File: src/rtl/mem_arb_pkg.sv
// Shared types and constants for the fetch/execute memory arbiter.
package mem_arb_pkg;

  typedef enum logic [1:0] {
    StIdle   = 2'd0,
    StAccess = 2'd1,
    StDone   = 2'd2
  } arb_state_e;

  typedef enum logic {
    OwnFetch = 1'b0,
    OwnData  = 1'b1
  } arb_owner_e;

  localparam int unsigned MEM_LAT_DEFAULT = 2;

endpackage

File: src/rtl/mem_arb_latcnt.sv
// Access-cycle counter: o_tc flags the last of MEM_LAT cycles while i_en is held.
module mem_arb_latcnt
  import mem_arb_pkg::*;
#(
  parameter int unsigned MEM_LAT = MEM_LAT_DEFAULT
) (
  input  logic i_clk,
  input  logic i_reset,
  input  logic i_en,
  output logic o_tc
);

  localparam int unsigned CntW = (MEM_LAT > 1) ? $clog2(MEM_LAT) : 1;
  localparam logic [CntW-1:0] LastCnt = CntW'(MEM_LAT - 1);

  logic [CntW-1:0] r_cnt;

  always_ff @(posedge i_clk or negedge i_reset) begin
    if (!i_reset) begin
      r_cnt <= '0;
    end else if (i_en && !o_tc) begin
      r_cnt <= r_cnt + 1'b1;
    end else begin
      r_cnt <= '0;
    end
  end

  assign o_tc = i_en && (r_cnt == LastCnt);

endmodule

File: src/rtl/mem_arbiter.sv
// Single-owner arbiter sharing one memory port between fetch and load/store.
// Optional ARB_STARVE_GUARD_EN forces a fetch grant after two data grants that made fetch wait.
module mem_arbiter
  import mem_arb_pkg::*;
#(
  parameter int unsigned MEM_LAT = MEM_LAT_DEFAULT,
  parameter int unsigned ADDR_W  = 16,
  parameter int unsigned DATA_W  = 16
) (
  input  logic              i_clk,
  input  logic              i_reset,
  input  logic              i_if_req,
  input  logic [ADDR_W-1:0] i_if_addr,
  output logic              o_if_ack,
  output logic [DATA_W-1:0] o_if_rdata,
  input  logic              i_d_req,
  input  logic              i_d_we,
  input  logic [ADDR_W-1:0] i_d_addr,
  input  logic [DATA_W-1:0] i_d_wdata,
  output logic              o_d_ack,
  output logic [DATA_W-1:0] o_d_rdata,
  input  logic              i_flush,
  output logic              o_mem_en,
  output logic              o_mem_we,
  output logic [ADDR_W-1:0] o_mem_addr,
  output logic [DATA_W-1:0] o_mem_wdata,
  input  logic [DATA_W-1:0] i_mem_rdata,
  output logic              o_busy
);

  arb_state_e        r_state, w_state_d;
  arb_owner_e        r_owner, w_grant_owner;
  logic              r_we;
  logic              r_cancel;
  logic [ADDR_W-1:0] r_addr;
  logic [DATA_W-1:0] r_wdata;
  logic [DATA_W-1:0] r_if_rdata;
  logic [DATA_W-1:0] r_d_rdata;
  logic              w_grant;
  logic              w_fetch_ok;
  logic              w_tc;
`ifdef ARB_STARVE_GUARD_EN
  logic [1:0]        r_fair;
`endif

  mem_arb_latcnt #(
    .MEM_LAT(MEM_LAT)
  ) u_latcnt (
    .i_clk  (i_clk),
    .i_reset(i_reset),
    .i_en   (r_state == StAccess),
    .o_tc   (w_tc)
  );

  // Grant decision; only acted on while idle.
  always_comb begin
    w_fetch_ok    = i_if_req && !i_flush;
    w_grant       = 1'b0;
    w_grant_owner = OwnFetch;
`ifdef ARB_STARVE_GUARD_EN
    if (i_d_req && !(r_fair == 2'd2 && w_fetch_ok)) begin
`else
    if (i_d_req) begin
`endif
      w_grant       = 1'b1;
      w_grant_owner = OwnData;
    end else if (w_fetch_ok) begin
      w_grant       = 1'b1;
      w_grant_owner = OwnFetch;
    end
  end

  always_ff @(posedge i_clk or negedge i_reset) begin
    if (!i_reset) begin
      r_state <= StIdle;
    end else begin
      r_state <= w_state_d;
    end
  end

  always_comb begin
    w_state_d = r_state;
    unique case (r_state)
      StIdle:   if (w_grant) w_state_d = StAccess;
      StAccess: if (w_tc) w_state_d = StDone;
      StDone:   w_state_d = StIdle;
      default:  w_state_d = StIdle;
    endcase
  end

  always_comb begin
    o_mem_en = (r_state == StAccess);
    o_mem_we = (r_state == StAccess) && (r_owner == OwnData) && r_we;
    o_busy   = (r_state != StIdle);
    o_if_ack = (r_state == StDone) && (r_owner == OwnFetch) && !r_cancel;
    o_d_ack  = (r_state == StDone) && (r_owner == OwnData);
  end

  always_ff @(posedge i_clk or negedge i_reset) begin
    if (!i_reset) begin
      r_owner    <= OwnFetch;
      r_we       <= 1'b0;
      r_addr     <= '0;
      r_wdata    <= '0;
      r_if_rdata <= '0;
      r_d_rdata  <= '0;
      r_cancel   <= 1'b0;
    end else begin
      if (r_state == StIdle && w_grant) begin
        r_owner <= w_grant_owner;
        if (w_grant_owner == OwnData) begin
          r_addr  <= i_d_addr;
          r_we    <= i_d_we;
          r_wdata <= i_d_wdata;
        end else begin
          r_addr <= i_if_addr;
          r_we   <= 1'b0;
        end
      end
      if (w_tc) begin
        if (r_owner == OwnFetch) begin
          r_if_rdata <= i_mem_rdata;
        end else if (!r_we) begin
          r_d_rdata <= i_mem_rdata;
        end
      end
      // A cancelled fetch still runs its memory cycles; only the ack is dropped.
      if (w_state_d == StIdle) begin
        r_cancel <= 1'b0;
      end else if (i_flush && r_owner == OwnFetch && r_state != StIdle) begin
        r_cancel <= 1'b1;
      end
    end
  end

`ifdef ARB_STARVE_GUARD_EN
  always_ff @(posedge i_clk or negedge i_reset) begin
    if (!i_reset) begin
      r_fair <= '0;
    end else if (r_state == StIdle && w_grant) begin
      if (w_grant_owner == OwnFetch) begin
        r_fair <= '0;
      end else if (w_fetch_ok) begin
        r_fair <= r_fair + 2'd1;
      end else if (!i_if_req) begin
        r_fair <= '0;
      end
    end
  end
`endif

  assign o_mem_addr  = r_addr;
  assign o_mem_wdata = r_wdata;
  assign o_if_rdata  = r_if_rdata;
  assign o_d_rdata   = r_d_rdata;

endmodule

File: config.mk
export PLATFORM = asap7
export DESIGN_NAME = mem_arbiter
export DESIGN_NICKNAME = d
export VERILOG_FILES = /design/src/rtl/mem_arb_pkg.sv /design/src/rtl/mem_arb_latcnt.sv /design/src/rtl/mem_arbiter.sv
export SDC_FILE = /design/constraint.sdc
export NUM_CORES = 1
export LEC_CHECK = 0
export ABC_AREA = 1
export BUFFER_PORTS_ARGS = -buffer_cell BUFx3_ASAP7_75t_R
export CAP_MARGIN = 5
export CORE_ASPECT_RATIO = 2
export CORE_MARGIN = 2
export CORE_UTILIZATION = 40
export CORNER = WC
export CTS_BUF_LIST = BUFx8_ASAP7_75t_R BUFx16f_ASAP7_75t_R
export DETAILED_ROUTE_END_ITERATION = 12
export PLACE_DENSITY = 0.65
export SLEW_MARGIN = 25
export SYNTH_ARGS = -nofsm -noshare
export SYNTH_HDL_FRONTEND = slang
export SYNTH_SLANG_ARGS = --single-unit
File: constraint.sdc
# times in ps, capacitances in fF
create_clock -name i_clk -period 890 [get_ports i_clk]
set_input_delay 0 -clock i_clk [delete_from_list [all_inputs] [get_ports i_clk]]
set_output_delay 0 -clock i_clk [all_outputs]
set_load 2 [all_outputs]
File: asap7_excerpts/config.mk
# Some lines of asap7/config.mk
# A value set with ?= is a default, which the design's own settings replace.
export DONT_USE_CELLS          = *x1p*_ASAP7* *xp*_ASAP7*
export DONT_USE_CELLS          += SDF* ICG*
export MIN_ROUTING_LAYER       ?= M2
export MIN_CLK_ROUTING_LAYER   ?= M4
export MAX_ROUTING_LAYER       ?= M7
File: asap7_excerpts/tech.lef
# Some lines of asap7/lef/asap7_tech_1x_201209.lef
LAYER M1
  TYPE ROUTING ;
  DIRECTION VERTICAL ;
  PITCH 0.036 ;
  WIDTH 0.018 ;
END M1
LAYER M2
  TYPE ROUTING ;
  DIRECTION HORIZONTAL ;
  WIDTH 0.018 ;
  PITCH 0.045 0.036 ;
END M2
LAYER M3
  TYPE ROUTING ;
  DIRECTION VERTICAL ;
  PITCH 0.036 ;
  WIDTH 0.018 ;
END M3
LAYER M4
  TYPE ROUTING ;
  DIRECTION HORIZONTAL ;
  PITCH 0.048 ;
  WIDTH 0.024 ;
END M4
LAYER M5
  TYPE ROUTING ;
  DIRECTION VERTICAL ;
  PITCH 0.048 ;
  WIDTH 0.024 ;
END M5
LAYER M6
  TYPE ROUTING ;
  DIRECTION HORIZONTAL ;
  PITCH 0.064 ;
  WIDTH 0.032 ;
END M6
LAYER M7
  TYPE ROUTING ;
  DIRECTION VERTICAL ;
  PITCH 0.064 ;
  WIDTH 0.032 ;
  TYPE ROUTING ;
  DIRECTION VERTICAL ;
END M7
# Some lines of asap7/lef/asap7sc7p5t_28_R_1x_220121a.lef
SITE asap7sc7p5t
  CLASS CORE ;
  SIZE 0.054 BY 0.270 ;
END asap7sc7p5t
File: asap7_excerpts/setRC.tcl
# Some lines of asap7/setRC.tcl
# kohm/um and fF/um, for estimates until the routed wires are extracted.
set_layer_rc -layer M2 -resistance 4.62311E-02 -capacitance 1.84542E-01
set_layer_rc -layer M3 -resistance 3.63251E-02 -capacitance 1.53955E-01
set_layer_rc -layer M4 -resistance 2.03083E-02 -capacitance 1.89434E-01
set_layer_rc -layer M5 -resistance 1.93005E-02 -capacitance 1.71593E-01
set_layer_rc -layer M6 -resistance 1.18619E-02 -capacitance 1.76146E-01
set_layer_rc -layer M7 -resistance 1.25311E-02 -capacitance 1.47030E-01
set_wire_rc -signal -resistance 3.23151E-02 -capacitance 1.73323E-01
set_wire_rc -clock -resistance 5.13971E-02 -capacitance 1.44549E-01
File: asap7_excerpts/cells.lib
/* An excerpt, not the whole library; the values are those that the flow read. Cells: for some kinds
   of gate, the type with the most total area after synthesis of the first run. It also covers part
   of the worst setup path after layout of the first run. Some of that path's arcs have their delay
   table, with only the index points near the path's slews and loads. Further tables are examples,
   with their first few index points only. Units and nominal conditions, the same in each file, are
   given once. Other cells, attributes and tables are omitted. */
/* asap7/lib/NLDM/asap7sc7p5t_INVBUF_RVT_SS_nldm_220122.lib.gz */
library (asap7sc7p5t_INVBUF_RVT_SS_nldm_211120) {
  delay_model : table_lookup;
  capacitive_load_unit (1,ff);
  leakage_power_unit : "1pW";
  time_unit : "1ps";
  voltage_unit : "1V";
  nom_temperature : 100;
  nom_voltage : 0.63;
  operating_conditions (PVT_0P63V_100C) {
    process : 1;
    temperature : 100;
    voltage : 0.63;
  }
  lu_table_template (delay_template_7x7_x1) {
    variable_1 : input_net_transition;
    variable_2 : total_output_net_capacitance;
  }
  cell (BUFx2_ASAP7_75t_R) {
    area : 0.0729;
    pin (Y) {
      direction : output;
      function : "A";
      max_capacitance : 92.16;
      timing () {
        related_pin : "A";
        timing_sense : positive_unate;
        timing_type : combinational;
        cell_rise (delay_template_7x7_x1) {
          index_1 ("20, 40");
          index_2 ("23.04, 46.08");
          values ( \
            "100.531, 174.337", \
            "107.291, 181.112" \
          );
        }
      }
    }
    pin (A) {
      direction : input;
      capacitance : 0.5065;
    }
  }
  cell (BUFx3_ASAP7_75t_R) {
    area : 0.08748;
    pin (Y) {
      direction : output;
      function : "A";
      max_capacitance : 92.16;
      timing () {
        related_pin : "A";
        timing_sense : positive_unate;
        timing_type : combinational;
        cell_fall (delay_template_7x7_x1) {
          index_1 ("10, 20, 40");
          index_2 ("1.44, 2.88, 5.76");
          values ( \
            "26.432, 29.8185, 35.4588", \
            "30.0864, 33.4763, 39.1304", \
            "37.0392, 40.4033, 46.0787" \
          );
        }
      }
    }
    pin (A) {
      direction : input;
      capacitance : 0.587707;
    }
  }
  cell (INVx3_ASAP7_75t_R) {
    area : 0.0729;
    pin (Y) {
      direction : output;
      function : "!A";
      max_capacitance : 92.16;
      timing () {
        related_pin : "A";
        timing_sense : negative_unate;
        timing_type : combinational;
        cell_fall (delay_template_7x7_x1) {
          index_1 ("160, 320");
          index_2 ("11.52, 23.04, 46.08");
          values ( \
            "68.9588, 97.2567, 138.824", \
            "94.812, 134.175, 191.672" \
          );
        }
      }
    }
    pin (A) {
      direction : input;
      capacitance : 1.64217;
    }
  }
}
/* asap7/lib/NLDM/asap7sc7p5t_OA_RVT_SS_nldm_211120.lib.gz */
library (asap7sc7p5t_OA_RVT_SS_nldm_211120) {
  cell (OAI21x1_ASAP7_75t_R) {
    area : 0.11664;
    leakage_power () {
      value : 1909.21;
    }
    pin (Y) {
      direction : output;
      function : "(!A1 * !A2) + (!B)";
      max_capacitance : 46.08;
    }
    pin (A1) {
      direction : input;
      capacitance : 1.02824;
    }
    pin (A2) {
      direction : input;
      capacitance : 0.874367;
    }
    pin (B) {
      direction : input;
      capacitance : 1.16756;
    }
  }
}
/* asap7/lib/NLDM/asap7sc7p5t_SEQ_RVT_SS_nldm_220123.lib */
library (asap7sc7p5t_SEQ_RVT_SS_nldm_220123) {
  lu_table_template (delay_template_7x7) {
    variable_1 : input_net_transition;
    variable_2 : total_output_net_capacitance;
  }
  power_lut_template (passive_power_template_7x1) {
    variable_1 : input_transition_time;
  }
  cell (DFFASRHQNx1_ASAP7_75t_R) {
    area : 0.37908;
    leakage_power () {
      value : 4004.39;
    }
    pin (QN) {
      direction : output;
      function : "IQN";
      max_capacitance : 46.08;
      timing () {
        related_pin : "CLK";
        timing_sense : non_unate;
        timing_type : rising_edge;
        cell_rise (delay_template_7x7) {
          index_1 ("20, 40, 80");
          index_2 ("0.72, 1.44");
          values ( \
            "80.9714, 89.1247", \
            "87.9139, 96.0466", \
            "98.813, 106.946" \
          );
        }
      }
    }
    pin (CLK) {
      direction : input;
      capacitance : 0.433982;
      internal_power () {
        when : "(!D * !RESETN * !SETN * !QN)";
        rise_power (passive_power_template_7x1) {
          index_1 ("5, 10, 20");
          values ( \
            "0.212268, 0.210696, 0.208206" \
          );
        }
      }
    }
    pin (D) {
      direction : input;
      capacitance : 0.527811;
    }
    pin (RESETN) {
      direction : input;
      capacitance : 0.704025;
    }
    pin (SETN) {
      direction : input;
      capacitance : 1.02641;
    }
    ff (IQN,IQNN) {
      clear : "!SETN";
      clocked_on : "CLK";
      next_state : "!D";
      preset : "!RESETN";
    }
  }
}
/* asap7/lib/NLDM/asap7sc7p5t_SIMPLE_RVT_SS_nldm_211120.lib.gz */
library (asap7sc7p5t_SIMPLE_RVT_SS_nldm_211120) {
  lu_table_template (delay_template_7x7_x1) {
    variable_1 : input_net_transition;
    variable_2 : total_output_net_capacitance;
  }
  cell (NAND2x2_ASAP7_75t_R) {
    area : 0.1458;
    pin (Y) {
      direction : output;
      function : "(!A) + (!B)";
      max_capacitance : 92.16;
      timing () {
        related_pin : "A";
        timing_sense : negative_unate;
        timing_type : combinational;
        cell_rise (delay_template_7x7_x1) {
          index_1 ("80, 160");
          index_2 ("11.52, 23.04");
          values ( \
            "75.4847, 112.696", \
            "102.763, 143.117" \
          );
        }
      }
    }
    pin (A) {
      direction : input;
      capacitance : 1.79122;
    }
    pin (B) {
      direction : input;
      capacitance : 1.91095;
    }
  }
  cell (NAND3x1_ASAP7_75t_R) {
    area : 0.16038;
    leakage_power () {
      value : 1108.92;
    }
    pin (Y) {
      direction : output;
      function : "(!A) + (!B) + (!C)";
      max_capacitance : 46.08;
    }
    pin (A) {
      direction : input;
      capacitance : 1.2053;
    }
    pin (B) {
      direction : input;
      capacitance : 1.17111;
    }
    pin (C) {
      direction : input;
      capacitance : 1.11928;
    }
  }
  cell (NOR2x1_ASAP7_75t_R) {
    area : 0.08748;
    pin (Y) {
      direction : output;
      function : "(!A * !B)";
      max_capacitance : 46.08;
      timing () {
        related_pin : "B";
        timing_sense : negative_unate;
        timing_type : combinational;
        cell_fall (delay_template_7x7_x1) {
          index_1 ("80, 160, 320");
          index_2 ("0.72, 1.44");
          values ( \
            "27.8939, 35.2207", \
            "38.4387, 48.4326", \
            "53.7454, 67.3051" \
          );
        }
      }
    }
    pin (A) {
      direction : input;
      capacitance : 0.940205;
    }
    pin (B) {
      direction : input;
      capacitance : 0.955654;
    }
  }
}
---- Cells and area after synthesis of the first run, for the excerpt's cell types ----
cells by type
  library cell      count  area (µm²)
  DFFASRHQNx1       70     26.536
  OAI21x1           82     9.564
  NAND3x1           32     5.132
  NAND2x2           22     3.208
  NOR2x1            20     1.750
  BUFx2             6      0.437
  BUFx3             5      0.437
  INVx3             2      0.146
  other types (18)  157    12.160
  all cells         396    59.370

---- Slew, load and delay along the final worst setup path of the first run ----
Extracted parasitics: loads include the wires, and delays are computed at the effective capacitance, not at the whole load.
start of the path
  path type ............................... reg-to-output
  clock arrival at the launching flip-flop .. 75.9 ps
arcs
  library cell  arc        edge in and out  input wire delay (ps)  input slew (ps)  load capacitance (fF)  cell delay (ps)
  DFFASRHQNx1   CLK to QN  rise to rise     0.0                    22.3             0.58                   80.2
  BUFx2         A to Y     rise to rise     0.0                    27.0             27.33                  114.1
  INVx3         A to Y     rise to fall     1.7                    211.5            22.17                  105.0
  NAND2x2       A to Y     fall to rise     2.2                    133.2            18.32                  115.1
  NOR2x1        B to Y     rise to fall     2.2                    165.5            0.67                   38.3
  BUFx3         A to Y     fall to fall     0.1                    39.2             2.18                   38.4
at the end point
  arrival time ............................ 573.3 ps
  required time ........................... 890.0 ps
  path slack .............................. 316.7 ps

==> flow_summary.yaml, run 1 <==
worst_hold_path:
  hold_path_class: "in2reg"
detailed_routing:
  detail_route.wirelength_um: 1471
  iter_0_drt_violations: 142
  wl_m2_um: 449
  via_cell_ratio: 5.317
  remaining_drc_errors: 0
  wl_per_cell_um: 1.701
  postRouteAntennaNets: 0
  drt_pass_1_iters: 4
  routed_wire_length_on_m4_um: 133
  vias: 4599
  route.m3.wl_um: 795
clock_network:
  htreeDepth: 3
  cts-buffers-inserted: 9
  clkSinkCount: 70
  ctsLongestPathBuffers: 2
  worstSkewPairLatency_ps: 76
  post_cts_setup_buffer_count: 0
  cts.clk_slew.worst_paths_ps: 22
  cts_root_buf: "BUFx8"
  holdBufCountCts: 137
  cts_tree: "done"
worst_setup_path:
  worst-endpoint-arrival_ps: 573
  cp-end-kind: "output port"
  highest_fanout_seen_on_the_critical_path: 20
  worst_setup_path_startpoint: "r_owner$_DFFE_PN0P_"
  worst_r2r_path_depth: 5
  worst_setup_path_start_kind: "flop"
  timing.rr.start: "r_owner$_DFFE_PN0P_"
  reg2reg_to: "o_d_rdata[14]$_DFFE_PN0P_"
  r2r_slack_ps: 367
  endpoint: "o_mem_we"
  worst-setup-path-type: "reg2out"
  worstPathRequired_ps: 890
die:
  die_width_um: 12.61
  fp.dieArea_um2: 267.8
  core-area_um2: 145.1
  number_of_ports_placed_on_the_die_boundary: 139
  die_y_um: 21.23
  cell_row_count: 63
  initial_core_utilization_pct: 40.91
job:
  max-cap-violations: 0
yosys:
  yosysWarnings: 1
  combined_area_of_all_synthesized_cells_um2: 59.37
  ys_seq_area_share_pct: 44.70
  mean_cell_area_of_the_mapped_netlist_um2: 0.1499
  yosys_most_used_dff: "DFFASRHQNx1"
  synthDominantAreaCellType: "DFFASRHQNx1"
  synth_async_sr_flop_share_pct: 100.0
  synth_area_leaders: "DFFASRHQNx1 45%, OAI21x1 16%, NAND3x1 8.6%"
  synth_top_area_share_pct: 44.70
  synth.ff_latch_count: 70
  ys_types: 26
  synthesis.instances: 396
power:
  vdd_ir_drop_max_mv: 1.841
  power.static_leakage_nw: 829.9
  power_per_cell_area_nw_per_um2: 5506
grt:
  gr-total-overflow: 0
  via_count_of_the_first_global_routing_pass: 4687
  grt_start_max_net_pins: 48
  grt_pass1_wl_um: 2374
  grt_util_all_layers_pct: 6.877
timing:
  clock.fmax_mhz: 1744
  finalSetupViolations: 0
  layout_worst_path_cycle_share_pct: 64.42
  setup_tns_ps: 0
  final_min_period_ps: 573.3
  finalHoldWorstSlack_ps: 6.182
  finalMaxSlewViolations: 0
  slew_headroom_pct: 33.69
  rsz_0062_raised_after_global_routing: "false"
  finClkSkew_ps: 4.055
  timing_hold_violations_final: 0
  worst_pin_slew_ps: 212.2
layout:
  filler_cell_count: 821
  nNetsFinal: 804
  final_common_cell: "BUFx2"
  syn2layout_area_growth_pct: 48.16
  diodes: 0
  drive_above_1_share_pct: 46.96
  utilization_pct: 60.61
  post_route_design_area_um2: 87.96
  most-common-layout-cells: "140 x BUFx2, 139 x BUFx3, 82 x OAI21x1, 70 x DFFASRHQNx1, 70 x TIEHIx1"
placed_design:
  placement.io_buffers: 138
  place_congestion: 0.5481
  postPlaceCellArea_um2: 75.77
  detailedPlacementHpwl_um: 1114
run_status:
  outcome: "complete, no violations"
-- layer usage --
| metal | up-vias | global-route usage [%] | part of all wire, % |
|---|---|---|---|
| M5 | 0 | 3.348 | 6.3 |
| M7 | - | 0 | 0 |
| M2 | 2457 | 11.71 | 31 |
| M6 | 0 | 0 | 0 |
| M4 | 88 | 3.034 | 9.0 |
| M1 | 1827 | - | - |
| M3 | 227 | 15.29 | 54 |
-- critical path, cell delays in order (launching register included) --
cell and delay (ps):
DFFASRHQNx1 80, BUFx2 114, INVx3 105, NAND2x2 115, NOR2x1 38, BUFx3 38
-- synth_stat cells, types with 3 or more instances --
library cell and count:
DFFASRHQNx1 70, BUFx3 5, NAND2x2 22, NOR2x1 20
INVx1 63, INVx4 9, BUFx4f 3, NAND2x1 30
AO21x1 19, INVx2 11, NAND3x1 32, BUFx12f 3
OAI21x1 82, BUFx2 6, BUFx6f 5
-- flip-flops by register name, indices dropped and copies added (netlist names) --
register        count
u_latcnt.r_cnt      1
o_if_rdata         16
r_we                1
o_mem_addr         16
o_mem_wdata        16
r_cancel            1
r_owner             1
r_state             2
o_d_rdata          16
-- layout make-up --
type	instances	area, um2	area share [%]
clock inverter	6	0.3499	0.3978
timing repair buffer	280	22.54	25.63
clock buffer	10	1.750	1.989
inverter	87	4.564	5.188
tie	70	3.062	3.481
multi-input combinational	216	25.49	28.97
sequential	70	26.54	30.17
tap	126	3.674	4.177
-- worst min path at each step --
| stage | cells past startpoint | from | slack (ps) | endpoint |
|---|---|---|---|---|
| after global placement | 3 | i_d_wdata[13] | 35 | o_mem_wdata[13]$_DFFE_PN0P_ |
| final | 5 | i_d_wdata[8] | 6 | o_mem_wdata[8]$_DFFE_PN0P_ |
| after CTS | 5 | i_d_wdata[11] | 4 | o_mem_wdata[11]$_DFFE_PN0P_ |
| after detailed placement | 3 | i_d_wdata[3] | 36 | o_mem_wdata[3]$_DFFE_PN0P_ |
| after global routing | 5 | i_d_wdata[0] | 4 | o_mem_wdata[0]$_DFFE_PN0P_ |
| after floorplan | 0 | i_reset | -28 | o_d_rdata[0]$_DFFE_PN0P_ |
-- logic make-up after synthesis --
family	count (synthesis)	synth area share, %
other cells	1	0.07367
simple gates	113	23.65
buf+inv	109	12.30
compound gates	103	19.28
flops	70	44.70
-- per-stage QoR --
stage | power, W | cells | setup slack, ps
finish | 0.0004843 | 865 | 316.7
detailed placement | 0.0004132 | 712 | 365.5
global route | 0.0005072 | 865 | 294.0
floorplan | 0.0003456 | 465 | 538.3
global placement | 0.0004106 | 712 | 374.4
CTS | 0.0004900 | 865 | 308.7
-- power by group --
group / switching, W / internal (W)
clock: 0.0000261 / 0.0000312
sequential: 0.0000222 / 0.000128
combinational: 0.000160 / 0.000117
total: 0.000208 / 0.000276
No activity file was read; power rests on OpenSTA's default activity.
==> run 2: changes to the inputs <==
- ABC_AREA: 1 -> 0
- PLACE_DENSITY: 0.65 -> 0.67
- clock period: 890 -> 560 ps (I/O delays scaled with it)
==> flow_summary.yaml, run 2 <==
timing:
  final_min_period_ps: 439.2
  timing_hold_violations_final: 1
  rsz_0062_raised_after_global_routing: "false"
  worst_pin_slew_ps: 213.1
  finClkSkew_ps: 3.488
  finalSetupViolations: 0
  finalHoldWorstSlack_ps: -2.318
  clock.fmax_mhz: 2277
  slew_headroom_pct: 33.42
  finalMaxSlewViolations: 0
  layout_worst_path_cycle_share_pct: 78.43
  setup_tns_ps: 0
layout:
  nNetsFinal: 692
  most-common-layout-cells: "140 x BUFx3, 77 x BUFx2, 72 x INVx1, 70 x DFFASRHQNx1, 70 x TIEHIx1"
  filler_cell_count: 669
  post_route_design_area_um2: 72.89
  final_common_cell: "BUFx3"
  diodes: 0
  post_route_non_filler_standard_cell_count: 739
  drive_above_1_share_pct: 50.88
  syn2layout_area_growth_pct: 50.80
worst_setup_path:
  worstPathRequired_ps: 606
  worst-endpoint-arrival_ps: 486
  highest_fanout_seen_on_the_critical_path: 20
  r2r_slack_ps: 121
  worst_setup_path_startpoint: "r_state[1]$_DFF_PN0_"
  worst-setup-path-type: "reg2reg"
  worst_r2r_path_depth: 5
  timing.rr.start: "r_state[1]$_DFF_PN0_"
  reg2reg_to: "o_if_rdata[8]$_DFFE_PN0P_"
  worst_setup_path_start_kind: "flop"
  cp-end-kind: "flop"
  endpoint: "o_if_rdata[8]$_DFFE_PN0P_"
clock_network:
  holdBufCountCts: 75
  clkSinkCount: 70
  post_cts_setup_buffer_count: 0
  ctsLongestPathBuffers: 2
  cts_root_buf: "BUFx8"
  worstSkewPairLatency_ps: 74
  cts_tree: "done"
  cts.clk_slew.worst_paths_ps: 24
  htreeDepth: 3
  cts-buffers-inserted: 9
yosys:
  ys_seq_area_share_pct: 54.90
  synthesis.instances: 341
  synth_top_area_share_pct: 54.90
  combined_area_of_all_synthesized_cells_um2: 48.33
  mean_cell_area_of_the_mapped_netlist_um2: 0.1417
  synth_common_cells: "71 x INVx1, 70 x DFFASRHQNx1, 49 x AO21x1, 49 x OA21x2, 34 x NAND2x1"
  yosys_most_used_dff: "DFFASRHQNx1"
  post-synth-top-count-cell: "INVx1"
  synthDominantAreaCellType: "DFFASRHQNx1"
  synth_area_leaders: "DFFASRHQNx1 55%, OA21x2 10%, AO21x1 8.9%"
  synth.ff_latch_count: 70
  synth_async_sr_flop_share_pct: 100.0
  yosysWarnings: 1
  ys_types: 24
grt:
  grt_util_all_layers_pct: 6.899
  grt_start_max_net_pins: 44
  grt_pass1_wl_um: 2012
  via_count_of_the_first_global_routing_pass: 3904
  gr-total-overflow: 0
detailed_routing:
  via_cell_ratio: 5.214
  iter_0_drt_violations: 52
  wl_per_cell_um: 1.737
  vias: 3853
  detail_route.wirelength_um: 1284
  remaining_drc_errors: 0
  postRouteAntennaNets: 0
  drt_pass_1_iters: 3
die:
  initial_core_utilization_pct: 41.69
  number_of_ports_placed_on_the_die_boundary: 139
  die_y_um: 19.54
  core-area_um2: 115.9
  fp.dieArea_um2: 230.1
  die_width_um: 11.77
  cell_row_count: 56
power:
  power.static_leakage_nw: 722.3
  power_per_cell_area_nw_per_um2: 9125
  vdd_ir_drop_max_mv: 1.979
run_status:
  outcome: "finished, violations left"
  failing_checks: "hold timing"
placed_design:
  postPlaceCellArea_um2: 65.06
  detailedPlacementHpwl_um: 987.4
  placed_cells_incl_taps: 645
  place_congestion: 0.5448
  placement.io_buffers: 138
job:
  max-cap-violations: 0
worst_hold_path:
  hold_path_class: "in2async"
[run 2: cell count changes in the layout (fill, tap and decap cells not counted), moves of 6 or more]
cell and change:
AND2x2 +30, AO21x1 +30, BUFx2 -63, INVx1 +7, INVx2 -9, INVx4 -6, NAND2x2 -21, NAND3x1 -32
NOR2x1 -19, OA21x2 +48, OAI21x1 -81
[run 2: stage by stage]
step	total power, W	util [%]	hold slack [ps]	worst slack (ps)
global placement	0.0005709	56.11	38.42	133.3
global route	0.0006943	62.86	0.9318	105.9
detailed placement	0.0005742	56.11	38.80	125.7
finish	0.0006651	62.86	-2.318	120.8
CTS	0.0006722	62.68	1.176	123.1
floorplan	0.0004614	-	-28.25	213.3
[run 2: kinds of logic after synthesis]
kind of cell | count (synthesis) | share of synthesized area (%)
compound gates | 101 | 20.00
flops | 70 | 54.90
simple gates | 78 | 14.36
other cells | 1 | 0.09050
buf+inv | 91 | 10.65
[run 2: power breakdown]
group          leakage, nW  switching, W  internal (W)
Sequential             177     0.0000332      0.000208
Combinational          509      0.000152      0.000183
Clock                 36.8     0.0000420     0.0000462
[run 2: cell type report]
class	instances	area [um2]	share of cell area (%)
Clock buffer	9	1.575	2.160
Multi-Input combinational cell	179	16.61	22.78
Clock inverter	7	0.4957	0.6801
Inverter	73	3.222	4.421
Sequential cell	70	26.54	36.41
Tie cell	70	3.062	4.201
Timing Repair Buffer	219	18.12	24.86
Tap cell	112	3.266	4.481
[run 2: how the worst min path moves through the flow]
| stage | startpoint | endpoint | cells after the start | slack [ps] |
|---|---|---|---|---|
| after CTS | i_d_wdata[11] | o_mem_wdata[11]$_DFFE_PN0P_ | 4 | 1 |
| after detailed placement | i_d_wdata[6] | o_mem_wdata[6]$_DFFE_PN0P_ | 2 | 39 |
| after global placement | i_d_wdata[6] | o_mem_wdata[6]$_DFFE_PN0P_ | 2 | 38 |
| after floorplan | i_reset | o_d_rdata[0]$_DFFE_PN0P_ | 0 | -28 |
| after global routing | i_d_wdata[2] | o_mem_wdata[2]$_DFFE_PN0P_ | 4 | 0.9 |
| final | i_reset | o_d_rdata[14]$_DFFE_PN0P_ | 4 | -2 |
[run 2: metal layers]
layer	GRT usage (%)	wire [um]	vias up
M7	0	0	-
M6	0	0	0
M5	3.158	95	0
M4	3.451	125	93
M3	15.42	683	229
M2	11.48	379	1988
M1	-	-	1543
[run 2: critical path, stage by stage, from the launching register on]
cell and delay [ps]:
DFFASRHQNx1 114, INVx2 29, OR4x1 117, BUFx5 87, NAND2x1 26, OA21x2 34
==> run 3: changes to the inputs <==
- clock period: 560 -> 445 ps (I/O delays scaled with it)
==> flow_summary.yaml, run 3 (same netlist as run 2, synthesis figures left out) <==
run_status:
  outcome: "complete, no violations"
detailed_routing:
  wl_per_cell_um: 1.765
  via_cell_ratio: 5.310
  iter_0_drt_violations: 100
  drt_pass_1_iters: 2
  postRouteAntennaNets: 0
  detail_route.wirelength_um: 1304
  vias: 3924
  remaining_drc_errors: 0
clock_network:
  cts.clk_slew.worst_paths_ps: 23
  cts_tree: "done"
  ctsLongestPathBuffers: 2
  cts-buffers-inserted: 9
  cts_root_buf: "BUFx8"
  worstSkewPairLatency_ps: 73
  post_cts_setup_buffer_count: 0
  htreeDepth: 3
  clkSinkCount: 70
layout:
  nNetsFinal: 692
  multiInputGateArea_um2: 16.61
  final_common_cell: "BUFx3"
  most-common-layout-cells: "139 x BUFx3, 77 x BUFx2, 73 x INVx1, 70 x DFFASRHQNx1, 70 x TIEHIx1"
  utilization_pct: 62.94
  syn2layout_area_growth_pct: 50.98
  post_route_non_filler_standard_cell_count: 739
  filler_cell_count: 673
  seq_area_um2: 26.54
  drive_above_1_share_pct: 50.72
  diodes: 0
power:
  vdd_ir_drop_max_mv: 3.075
  intPower_w: 0.0005550
  power_per_cell_area_nw_per_um2: 11530
  p_switching_w: 0.0002860
  power.sequential.fraction_pct: 36.0
  power_switching_share_pct: 33.97
  share_clk_of_total_power_pct: 13.5
  power.static_leakage_nw: 724.2
  power.combinational.fraction_pct: 50.5
  total_power_w: 0.0008417
die:
  die_width_um: 11.77
  number_of_ports_placed_on_the_die_boundary: 139
  die_y_um: 19.54
  core-area_um2: 115.9
  fp.dieArea_um2: 230.1
  initial_core_utilization_pct: 41.69
  cell_row_count: 56
grt:
  grt_util_all_layers_pct: 6.970
  grt_start_max_net_pins: 45
  via_count_of_the_first_global_routing_pass: 4015
  grt_pass1_wl_um: 2041
  gr-total-overflow: 0
timing:
  timing_hold_violations_final: 0
  final_min_period_ps: 386.0
  finalMaxSlewViolations: 0
  worst_pin_slew_ps: 196.5
  finClkSkew_ps: 3.047
  rsz_0062_raised_after_global_routing: "false"
  finalSetupViolations: 0
  finalHoldWorstSlack_ps: 3.577
  layout_worst_path_cycle_share_pct: 86.73
  slew_headroom_pct: 38.60
  clock.fmax_mhz: 2591
  setup_tns_ps: 0
worst_setup_path:
  critPathMaxStageDelay_ps: 113
  worst-endpoint-arrival_ps: 386
  worst_setup_path_start_kind: "flop"
  timing.critical_path.cells: "AND2x2 -> BUFx2 -> INVx1 -> BUFx3"
  cp-end-kind: "output port"
  worstPathRequired_ps: 445
  cp_slowest_cell: "DFFASRHQNx1"
  cp_num_buf_inv: 3
  highest_fanout_seen_on_the_critical_path: 21
  worst-setup-path-type: "reg2out"
  path_delay_family: "buffers and inverters"
placed_design:
  placement.io_buffers: 138
  placed_cells_incl_taps: 647
  detailedPlacementHpwl_um: 983.7
  place_congestion: 0.5524
job:
  max-cap-violations: 0
worst_hold_path:
  hold_path_class: "in2reg"
==> run 3: final cells by class <==
type,count,share of cell area (%)
tie cells,70,4.196
inverters,73,4.416
clock inverters,6,0.4795
clock buffers,10,2.398
repair buffers,219,24.92
well taps,112,4.476
multi-input cells,179,22.76
flip-flops and latches,70,36.36
==> run 3: path summary, 6_finish.rpt <==
kind | from | to | depth (start not counted) | slack [ps]
worst min register to register | r_cancel$_DFFE_PN0P_ | r_cancel$_DFFE_PN0P_ | 1 | 88
worst max-delay path | r_state[0]$_DFF_PN0_ | o_busy | 4 | 59
max in group asynchronous | i_reset | o_mem_addr[10]$_DFFE_PN0P_ | 5 | 371
worst max register to register | r_owner$_DFFE_PN0P_ | o_if_rdata[2]$_DFFE_PN0P_ | 5 | 68
min in group asynchronous | i_reset | o_if_rdata[8]$_DFFE_PN0P_ | 5 | 23
worst min-delay path | i_d_wdata[10] | o_mem_wdata[10]$_DFFE_PN0P_ | 4 | 4
==> run 3: power by group through the flow <==
stage	registers (W)	clock network (W)	logic [W]
global route	0.000308	0.000120	0.000448
floorplan	0.000300	0	0.000280
CTS	0.000303	0.000115	0.000431
finish	0.000303	0.000114	0.000425
global placement	0.000306	0	0.000414
detailed placement	0.000306	0	0.000419
==> run 3: through the flow <==
stage	setup WS [ps]	cell area, um2
2_1_floorplan	98.26	51.35
3_3_place_gp	76.21	65.26
3_5_place_dp	72.28	65.26
4_1_cts	54.17	72.97
5_1_grt	40.46	72.97
6_report	59.05	72.97
==> run 3: tightest hold or removal path, stage by stage <==
cell	delay, ps
BUFx2	23
BUFx3	24
AND2x2	28
AO21x1	27
==> run 3: repair_timing <==
item                                    in CTS  in global routing
endpoints found under the hold margin      111                  0
hold buffers                                76                  0
endpoints found under the setup margin       0                  0
==> run 3: metal layers <==
layer  vias up  track usage, %  wire length, um
M7           -               0                0
M6           0               0                0
M5           0           3.589              105
M4          98           3.311              121
M3         231           15.60              690
M2        2052           11.36              386
M1        1543               -                -
